File: src/rtl/l2_axi_pkg.sv
// ============================================================================
// Module   : l2_axi_pkg
// Purpose  : Shared definitions for the L2-to-AXI4 memory bridge: bridge
//            state encoding, AXI burst constants and the line-alignment helper.
// Ports    : none (package)
// Revision : 1.0 - initial release
// ============================================================================
`default_nettype none

package l2_axi_pkg;

    typedef enum logic [2:0] {
        ST_IDLE = 3'd0,
        ST_AR   = 3'd1,
        ST_R    = 3'd2,
        ST_AW   = 3'd3,
        ST_W    = 3'd4,
        ST_B    = 3'd5,
        ST_DONE = 3'd6
    } state_e;

    localparam logic [1:0] c_burst_incr = 2'b01;
    localparam logic [2:0] c_size_word  = 3'b010;

    // Clear the word offset and byte offset so the burst starts on a line.
    function automatic logic [31:0] line_align(input logic [31:0] addr,
                                               input int          offset_width);
        logic [31:0] mask;
        mask = ~((32'd1 << (offset_width + 2)) - 32'd1);
        return addr & mask;
    endfunction

endpackage

`default_nettype wire

File: src/rtl/l2_mem_axi_bridge_line_beat_buffer.sv
// ============================================================================
// Module   : line_beat_buffer
// Purpose  : One cache line held as 2^OFFSET_WIDTH 32-bit words. Offers a
//            word-wide write port for assembling read bursts, a full-line
//            load for write bursts, and a word read mux for disassembly.
// Ports    : clk, rst        - clock, async active-high reset (clears line)
//            load/load_line  - capture a whole line (takes priority)
//            wr_en/wr_idx/wr_word - write one word
//            wr_first        - with wr_en, zero every word not being written
//            rd_idx/rd_word  - word read mux
//            line            - full registered line
// Revision : 1.0 - initial release
// ============================================================================
`default_nettype none

module line_beat_buffer #(
    parameter int OFFSET_WIDTH = 3
) (
    input  logic                            clk,
    input  logic                            rst,
    input  logic                            load,
    input  logic [(32<<OFFSET_WIDTH)-1:0]   load_line,
    input  logic                            wr_en,
    input  logic                            wr_first,
    input  logic [OFFSET_WIDTH-1:0]         wr_idx,
    input  logic [31:0]                     wr_word,
    input  logic [OFFSET_WIDTH-1:0]         rd_idx,
    output logic [31:0]                     rd_word,
    output logic [(32<<OFFSET_WIDTH)-1:0]   line
);

    localparam int WORDS = 1 << OFFSET_WIDTH;

    logic [31:0] r_words [WORDS];

    for (genvar gi = 0; gi < WORDS; gi++) begin : g_word
        // The first beat of a new burst wipes stale words, so a single-beat
        // access leaves the upper part of the line at zero.
        always_ff @(posedge clk or posedge rst) begin
            if (rst) begin
                r_words[gi] <= '0;
            end else if (load) begin
                r_words[gi] <= load_line[gi*32 +: 32];
            end else if (wr_en && (wr_idx == OFFSET_WIDTH'(gi))) begin
                r_words[gi] <= wr_word;
            end else if (wr_en && wr_first) begin
                r_words[gi] <= '0;
            end
        end

        assign line[gi*32 +: 32] = r_words[gi];
    end

    assign rd_word = r_words[rd_idx];

endmodule

`default_nettype wire

File: src/rtl/l2_mem_axi_bridge.sv
// ============================================================================
// Module   : l2_mem_axi_bridge
// Purpose  : Turns L2 memory-side requests into AXI4 transactions, one at a
//            time. Cached accesses become full-line INCR bursts, uncached
//            (SUC) accesses single beats. Read beats are assembled into a
//            line returned on din_mem_l2cache.
// Ports    : clk, rst                      - clock, async active-high reset
//            L2 side : addr_*, dout, req_r/w, SUC, wstrb, size, rdy (in)
//                      addrOK_r/w, din, dataOK (out)
//            AXI side: AR/R/AW/W/B channels (no rresp/bresp)
// Revision : 1.0 - initial release
// ============================================================================
`default_nettype none

module l2_mem_axi_bridge
    import l2_axi_pkg::*;
#(
    parameter int OFFSET_WIDTH = 3
) (
    input  logic                            clk,
    input  logic                            rst,
    // L2 side
    input  logic [31:0]                     addr_l2cache_mem_r,
    input  logic [31:0]                     addr_l2cache_mem_w,
    input  logic [(32<<OFFSET_WIDTH)-1:0]   dout_l2cache_mem,
    input  logic                            l2cache_mem_req_r,
    input  logic                            l2cache_mem_req_w,
    input  logic                            l2cache_mem_SUC,
    input  logic [3:0]                      l2cache_mem_wstrb,
    input  logic [1:0]                      l2cache_mem_size,
    input  logic                            l2cache_mem_rdy,
    output logic                            mem_l2cache_addrOK_r,
    output logic                            mem_l2cache_addrOK_w,
    output logic [(32<<OFFSET_WIDTH)-1:0]   din_mem_l2cache,
    output logic                            mem_l2cache_dataOK,
    // AXI read address / data
    output logic [31:0]                     araddr,
    output logic [7:0]                      arlen,
    output logic [2:0]                      arsize,
    output logic [1:0]                      arburst,
    output logic                            arvalid,
    input  logic                            arready,
    input  logic [31:0]                     rdata,
    input  logic                            rlast,
    input  logic                            rvalid,
    output logic                            rready,
    // AXI write address / data / response
    output logic [31:0]                     awaddr,
    output logic [7:0]                      awlen,
    output logic [2:0]                      awsize,
    output logic [1:0]                      awburst,
    output logic                            awvalid,
    input  logic                            awready,
    output logic [31:0]                     wdata,
    output logic [3:0]                      wstrb,
    output logic                            wlast,
    output logic                            wvalid,
    input  logic                            wready,
    input  logic                            bvalid,
    output logic                            bready
);

    localparam int         WORDS       = 1 << OFFSET_WIDTH;
    localparam logic [7:0] c_full_len  = 8'(WORDS - 1);
    localparam logic [7:0] c_words     = 8'(WORDS);

    state_e                  r_state;
    logic [7:0]              r_cnt;
    logic                    r_suc;

    logic                    w_rbuf_wr_en;
    logic [OFFSET_WIDTH-1:0] w_wbuf_idx;
    logic [31:0]             w_wbuf_word;
    logic [31:0]             w_rbuf_word_unused;
    logic [(32<<OFFSET_WIDTH)-1:0] w_wbuf_line_unused;

    // Beats past the end of the line are dropped; an uncached read only
    // ever keeps its first word.
    assign w_rbuf_wr_en = (r_state == ST_R) && rvalid && (r_cnt < c_words)
                          && (!r_suc || (r_cnt == 8'd0));

    // wdata is registered, so the mux looks one beat ahead of r_cnt.
    assign w_wbuf_idx = (r_state == ST_W) ? OFFSET_WIDTH'(r_cnt + 8'd1)
                                          : '0;

    line_beat_buffer #(.OFFSET_WIDTH(OFFSET_WIDTH)) u_rd_buf (
        .clk       (clk),
        .rst       (rst),
        .load      (1'b0),
        .load_line ('0),
        .wr_en     (w_rbuf_wr_en),
        .wr_first  (r_cnt == 8'd0),
        .wr_idx    (r_cnt[OFFSET_WIDTH-1:0]),
        .wr_word   (rdata),
        .rd_idx    ('0),
        .rd_word   (w_rbuf_word_unused),
        .line      (din_mem_l2cache)
    );

    line_beat_buffer #(.OFFSET_WIDTH(OFFSET_WIDTH)) u_wr_buf (
        .clk       (clk),
        .rst       (rst),
        .load      ((r_state == ST_IDLE) && l2cache_mem_req_w),
        .load_line (dout_l2cache_mem),
        .wr_en     (1'b0),
        .wr_first  (1'b0),
        .wr_idx    ('0),
        .wr_word   ('0),
        .rd_idx    (w_wbuf_idx),
        .rd_word   (w_wbuf_word),
        .line      (w_wbuf_line_unused)
    );

    assign arburst = c_burst_incr;
    assign awburst = c_burst_incr;
    assign rready  = (r_state == ST_R);
    assign bready  = (r_state == ST_B);

    always_ff @(posedge clk or posedge rst) begin
        if (rst) begin
            r_state              <= ST_IDLE;
            r_cnt                <= '0;
            r_suc                <= 1'b0;
            mem_l2cache_addrOK_r <= 1'b0;
            mem_l2cache_addrOK_w <= 1'b0;
            mem_l2cache_dataOK   <= 1'b0;
            araddr               <= '0;
            arlen                <= '0;
            arsize               <= '0;
            arvalid              <= 1'b0;
            awaddr               <= '0;
            awlen                <= '0;
            awsize               <= '0;
            awvalid              <= 1'b0;
            wdata                <= '0;
            wstrb                <= '0;
            wlast                <= 1'b0;
            wvalid               <= 1'b0;
        end else begin
            mem_l2cache_addrOK_r <= 1'b0;
            mem_l2cache_addrOK_w <= 1'b0;
            case (r_state)
                ST_IDLE: begin
                    // Write first so a dirty victim leaves before its refill.
                    if (l2cache_mem_req_w) begin
                        mem_l2cache_addrOK_w <= 1'b1;
                        r_suc   <= l2cache_mem_SUC;
                        awaddr  <= l2cache_mem_SUC ? addr_l2cache_mem_w
                                   : line_align(addr_l2cache_mem_w, OFFSET_WIDTH);
                        awlen   <= l2cache_mem_SUC ? 8'd0 : c_full_len;
                        awsize  <= l2cache_mem_SUC ? {1'b0, l2cache_mem_size}
                                                   : c_size_word;
                        wstrb   <= l2cache_mem_SUC ? l2cache_mem_wstrb : 4'hF;
                        r_state <= ST_AW;
                    end else if (l2cache_mem_req_r) begin
                        mem_l2cache_addrOK_r <= 1'b1;
                        r_suc   <= l2cache_mem_SUC;
                        araddr  <= l2cache_mem_SUC ? addr_l2cache_mem_r
                                   : line_align(addr_l2cache_mem_r, OFFSET_WIDTH);
                        arlen   <= l2cache_mem_SUC ? 8'd0 : c_full_len;
                        arsize  <= l2cache_mem_SUC ? {1'b0, l2cache_mem_size}
                                                   : c_size_word;
                        r_state <= ST_AR;
                    end
                end
                ST_AR: begin
                    if (!arvalid) begin
                        arvalid <= 1'b1;
                    end else if (arready) begin
                        arvalid <= 1'b0;
                        r_cnt   <= '0;
                        r_state <= ST_R;
                    end
                end
                ST_R: begin
                    if (rvalid) begin
                        if (r_cnt < c_words) begin
                            r_cnt <= r_cnt + 8'd1;
                        end
                        if (rlast) begin
                            mem_l2cache_dataOK <= 1'b1;
                            r_state            <= ST_DONE;
                        end
                    end
                end
                ST_AW: begin
                    if (!awvalid) begin
                        awvalid <= 1'b1;
                    end else if (awready) begin
                        awvalid <= 1'b0;
                        wvalid  <= 1'b1;
                        wdata   <= w_wbuf_word;
                        wlast   <= (awlen == 8'd0);
                        r_cnt   <= '0;
                        r_state <= ST_W;
                    end
                end
                ST_W: begin
                    if (wready) begin
                        if (wlast) begin
                            wvalid  <= 1'b0;
                            wlast   <= 1'b0;
                            r_state <= ST_B;
                        end else begin
                            r_cnt <= r_cnt + 8'd1;
                            wdata <= w_wbuf_word;
                            wlast <= ((r_cnt + 8'd1) == awlen);
                        end
                    end
                end
                ST_B: begin
                    if (bvalid) begin
                        mem_l2cache_dataOK <= 1'b1;
                        r_state            <= ST_DONE;
                    end
                end
                ST_DONE: begin
                    if (l2cache_mem_rdy) begin
                        mem_l2cache_dataOK <= 1'b0;
                        r_state            <= ST_IDLE;
                    end
                end
                default: begin
                    r_state <= ST_IDLE;
                end
            endcase
        end
    end

endmodule

`default_nettype wire

File: config.mk
export PLATFORM = asap7
export DESIGN_NAME = l2_mem_axi_bridge
export DESIGN_NICKNAME = d
export VERILOG_FILES = /design/src/rtl/l2_axi_pkg.sv /design/src/rtl/l2_mem_axi_bridge_line_beat_buffer.sv /design/src/rtl/l2_mem_axi_bridge.sv
export SDC_FILE = /design/constraint.sdc
export NUM_CORES = 2
export LEC_CHECK = 0
export BUFFER_PORTS_ARGS = -buffer_cell BUFx4_ASAP7_75t_R
export CAP_MARGIN = 10
export CORE_MARGIN = 0.5
export CORE_UTILIZATION = 57
export CORNER = WC
export DETAILED_ROUTE_END_ITERATION = 6
export PLACE_DENSITY = 0.92
export SYNTH_ARGS = -nofsm -noshare
export SYNTH_HDL_FRONTEND = slang
export SYNTH_HIERARCHICAL = 1
export SYNTH_MINIMUM_KEEP_SIZE = 0
export SYNTH_SLANG_ARGS = --single-unit
export TNS_END_PERCENT = 1
File: constraint.sdc
# times in ps, capacitances in fF
create_clock -name clk -period 1756 [get_ports clk]
set_clock_uncertainty 15 [all_clocks]
set_input_delay 175.6 -clock clk [delete_from_list [all_inputs] [get_ports clk]]
set_output_delay 175.6 -clock clk [all_outputs]
set_load 1 [all_outputs]
* Yosys cells after proc, flatten, opt, wreduce, memory -nomap -nowiden
Index checks and enable logic that the tools add are counted.
** Storage, ports and cells
- Word-level logic and storage cells :: 177
- Bits of input ports :: 370
- Register bits :: 653
** Operators by class
- Reduce and logical (&&, ||, !) cells :: 40
- Equality and inequality tests :: 27
- $add $sub $neg :: 1
- Multiplexer cells :: 71
- Order comparisons :: 2
- Bitwise operators :: 2
** Operator list (count)
- 2-to-1 mux 32 bit :: 15
- binary-select mux 32 bit (select 3 bit) :: 1
- 2-to-1 mux 8 bit :: 8
- case mux 32 bit (2 select lines) :: 1
- 2-to-1 mux 3 bit :: 14
- case mux 8 bit (4 select lines) :: 1
- 2-to-1 mux 1 bit :: 23
- inequality test 2 bit (second input constant) :: 11
- equality test 3 bit (second input constant) :: 7
- case mux 3 bit (7 select lines) :: 1
- nonzero test 2 bit :: 10
- logical NOT 8 bit :: 2
- AND reduction 5 bit :: 3
- logical AND 1 bit :: 13
- equality test 3 x 2 -> 1 bit (second input constant) :: 4
- AND reduction 11 bit :: 1
- 2-to-1 mux 5 bit :: 2
- AND reduction 9 bit :: 1
- adder 8 x 1 -> 8 bit (second input constant) :: 1
- equality test 8 bit :: 1
- < comparator 8 x 4 -> 1 bit (second input constant) :: 1
- equality test 3 x 1 -> 1 bit (second input constant) :: 2
- logical NOT 3 bit :: 2
- >= comparator 4 bit (second input constant) :: 1
- 15 further kinds :: 17

* Logic depth before layout (Yosys ltp)
- Depth in word-level cells :: 9
- Gate-level depth with buffers :: 13
- Gate-level depth less buffers :: 8

* By module
The synthesis kept the hierarchy.
** By module, submodules not included
- line_beat_buffer :: instances 2, cells an instance 1241, sequential area each 97.044 µm², area each 199.819 µm²
- l2_mem_axi_bridge :: instances 1, cells an instance 643, sequential area each 47.385 µm², area each 90.134 µm²

* Least setup slack after synthesis
Ideal clock, no wire load.
- Kind :: input port to flip-flop
- Start :: input l2cache_mem_req_w
- End :: register u_wr_buf.r_words (netlist bit u_wr_buf/line[0])
- Data arrival time :: 542.8 ps
- Stages on the path :: 9
- Buffers on the path :: 3
- Path slack :: 1184.4 ps
- Data required time :: 1727.2 ps
- Path through :: NAND2x1 > INVx1 > BUFx2 > BUFx2 > AOI21x1 > INVx4 > NOR2x2 > BUFx3 > AO222x2
** Between the ends
- Longest elaborated chain between the ends :: 1
** Ends and longest elaborated chain
- start: declaration :: RTL line l2_mem_axi_bridge.sv:27 : input logic l2cache_mem_req_w,
- logical AND 1 bit :: RTL line l2_mem_axi_bridge.sv:103 : .load ((r_state == ST_IDLE) && l2cache_mem_req_w),
- end signal: indexed assignment :: RTL line l2_mem_axi_bridge_line_beat_buffer.sv:43 : r_words[gi] <= load_line[gi*32 +: 32];
- end signal: indexed assignment :: RTL line l2_mem_axi_bridge_line_beat_buffer.sv:45 : r_words[gi] <= wr_word;
- end: declaration :: RTL line l2_mem_axi_bridge_line_beat_buffer.sv:34 : logic [31:0] r_words [WORDS];
No other way between the ends.
A chain may end at the register's enable or synchronous reset.

* Worst setup path after layout
- Start :: register r_state[2]
- End :: register u_rd_buf.r_words (netlist bit u_rd_buf/line[52])
** Between the ends
- Longest elaborated chain between the ends :: 6
** Ends and longest elaborated chain
- start: declaration :: RTL line l2_mem_axi_bridge.sv:67 : state_e r_state;
- start signal: assignment :: RTL line l2_mem_axi_bridge.sv:121 : r_state <= ST_IDLE;
- start signal: assignment :: RTL line l2_mem_axi_bridge.sv:154 : r_state <= ST_AW;
- start signal: assignment :: RTL line l2_mem_axi_bridge.sv:163 : r_state <= ST_AR;
- equality test 3 x 2 -> 1 bit * :: RTL line l2_mem_axi_bridge.sv:79 : assign w_rbuf_wr_en = (r_state == ST_R) && rvalid && (r_cnt < c_words)
- logical AND 1 bit * (2 in series) :: RTL line l2_mem_axi_bridge.sv:79
- logical AND 1 bit * :: RTL line l2_mem_axi_bridge.sv:80 : && (!r_suc || (r_cnt == 8'd0));
- logical AND 1 bit (on tied branches) :: RTL line l2_mem_axi_bridge_line_beat_buffer.sv:44, l2_mem_axi_bridge_line_beat_buffer.sv:46
- 2-to-1 mux 32 bit or nonzero test 2 bit (tied branches)
- end signal: indexed assignment :: RTL line l2_mem_axi_bridge_line_beat_buffer.sv:43
- end signal: indexed assignment :: RTL line l2_mem_axi_bridge_line_beat_buffer.sv:45
- end: declaration :: RTL line l2_mem_axi_bridge_line_beat_buffer.sv:34
Mark *: on every way between the ends. The rest lies on a longest branch, timed or not.

==> results.py <==
metrics = {
    "finish": {
        "syn2layout_area_growth_pct": 26.1,
        "layout-drive-gt1-share": 0.403,
        "multi_input_area_um2": 161,
        "fin_nets": 4668,
        "antenna_cells": 0,
        "n_fill_cell": 3402,
        "register_area_um2": 241,
        "final_cells": 4585,
    },
    "floorplanning": {
        "initial_core_util": 0.576,
        "io_pins": 761,
        "die_w_um": 29.3,
        "die_y_um": 29.3,
        "rows": 104,
        "core_um2": 792,
        "die-area_um2": 857,
    },
    "detailed_routing": {
        "routed-wl-m4_um": 2960,
        "routedWlPerCell_um": 2.87,
        "drcViolationCount": 0,
        "ant_nets": 0,
        "first_pass_iters": 5,
        "vias": 36900,
        "wirelength_um": 13200,
        "routed-wl-m3_um": 6340,
        "wl_m2_um": 3130,
        "avgViaCountPerCell": 8.05,
        "drt_iter0_markers": 1611,
    },
    "sta": {
        "hold_viol_final": 0,
        "slew_headroom": 0.0346,
        "finalSetupTns_ps": 0,
        "rsz0062_at_grt": "no",
        "setup_violations": 0,
        "worstMarginPinSlew_ps": 309,
        "maxSlewViolCount": 0,
        "fin_crit_ps": 872,
        "period_share": 0.497,
        "max_freq_mhz": 1150,
    },
    "min_path": {
        "holdPathStages": 2,
        "hold_start": "addr_l2cache_mem_r[24]",
        "hold_end": "araddr[24]",
        "min_path_type": "in -> reg",
    },
    "synth": {
        "syn_area_per_cell_um2": 0.163,
        "yosysWarnings": 34,
        "mappedNetlistArea_um2": 456,
        "syn_inst": 2791,
    },
    "global_route": {
        "gr-total-overflow": 0,
        "grt_first_pass_wirelength_um": 19000,
        "grtUsageTotal": 0.179,
        "grt_pass1_vias": 32500,
        "grt_start_max_net_pins": 106,
    },
    "placed_design": {
        "io_buffer_count": 744,
        "dp_hpwl_um": 8950,
        "place_congestion": 0.592,
        "placed_cells": 4521,
    },
    "setup_path": {
        "cp-start-kind": "register",
        "cpPeakStageDelay_ps": 145,
        "reg2reg_slack_ps": 884,
        "cp_cell_sequence": "INVx2 -> OR3x1 -> INVx1 -> OA211x2 -> AND4x2 -> BUFx2 -> NOR2x2 -> BUFx2 -> AO222x2",
        "timing.critical_path.arrival_ps": 976,
        "r2r-start": "r_state[2]",
        "crit_top_cell": "BUFx2",
        "cp-end-kind": "register",
        "worstPathRequired_ps": 1860,
        "reg2reg_depth": 9,
        "critPathTopFamily": "buffers and inverters",
        "slowest_stage": "DFFASRHQNx1",
        "r2r-end": "u_rd_buf/line[52]",
        "worst-path-max-fanout": 33,
        "path_class": "reg -> reg",
        "worst-path-buf-inv": 4,
    },
    "clocking": {
        "cts-root-buf": "BUFx8",
        "cts_post_setup_buffers_inserted": 0,
        "clkLatencyLatePin_ps": 136,
        "postCtsResizedCells": 0,
        "clk_pin_slew_ps": 24,
        "htreeDepth": 2,
        "ctsHoldBuffers": 0,
        "cts_buffers": 36,
        "cts_tree": "done",
        "cts.sinks": 637,
        "clockBufferDepth": 3,
    },
    "pwr": {
        "power_density_nw_per_um2": 2290,
        "ir_drop_mv": 0.948,
        "p_leak_nw": 5310,
    },
    "job": {
        "maxCapViolCount": 0,
    },
    "run_status": {
        "status": "completed",
    },
}
-- state kept, by name, indices dropped and copies added (netlist names), 2 cells and up --
register       count
r_state            3
u_rd_buf/line    256
arsize             2
r_cnt              8
wstrb              4
awaddr            32
awsize             2
u_wr_buf/line    256
araddr            32
wdata             32
-- power by group --
group | switching [mW] | total, mW | internal [mW]
clock | 0.118 | 0.250 | 0.131
sequential | 0.0537 | 0.504 | 0.449
combinational | 0.258 | 0.561 | 0.299
-- final cells by class --
class / count / area share
inverter: 660 / 0.0509
sequential: 637 / 0.420
multi-input combinational: 1232 / 0.281
clock inverter: 9 / 0.00167
clock buffer: 55 / 0.0242
tap: 261 / 0.0132
timing repair buffer: 765 / 0.136
tie: 966 / 0.0735
-- metrics by stage --
step           power [mW]  hold slack (ps)  cell area (um^2)  utilization  setup WS, ps
2_1_floorplan       0.922             64.4               498            -           321
3_3_place_gp         1.05             75.9               560        0.707           918
3_5_place_dp         1.06             78.0               560        0.707           909
4_1_cts              1.30             62.0               575        0.726           897
5_1_grt              1.35             59.5               575        0.726           859
6_report             1.32             69.1               575        0.726           884
-- cells in the final DEF, fill, tap and decap left out, types with 26 or more instances in the layout --
master and count:
AO222x2 508, NAND2x1 176, AND2x2 73, AO21x1 29, TIEHIx1 639, OA211x2 132
BUFx4 744, OR2x2 56, AND3x1 26, INVx1 648, OA21x2 97, BUFx16f 32
OR4x1 34, DFFASRHQNx1 637, TIELOx1 327
-- layer usage --
layer,global-route usage,vias up,part of all wire
M2,0.387,19100,0.24
M3,0.364,4932,0.48
M6,0,0,0
M5,0.0519,4,0.055
M7,0,-,0
M1,-,12200,-
M4,0.0828,721,0.22
-- how the worst max path moves through the flow --
stage | from | to | depth (start not counted) | slack [ps]
2_1_floorplan | rst | u_rd_buf/line[0] | 1 | 321
3_3_place_gp | r_state[2] | u_rd_buf/line[58] | 9 | 918
3_5_place_dp | r_state[2] | u_rd_buf/line[58] | 9 | 909
4_1_cts | r_state[2] | u_rd_buf/line[55] | 9 | 897
5_1_grt | r_state[2] | u_rd_buf/line[52] | 9 | 859
6_report | r_state[2] | u_rd_buf/line[52] | 9 | 884
(Power assumes the default switching activity.)
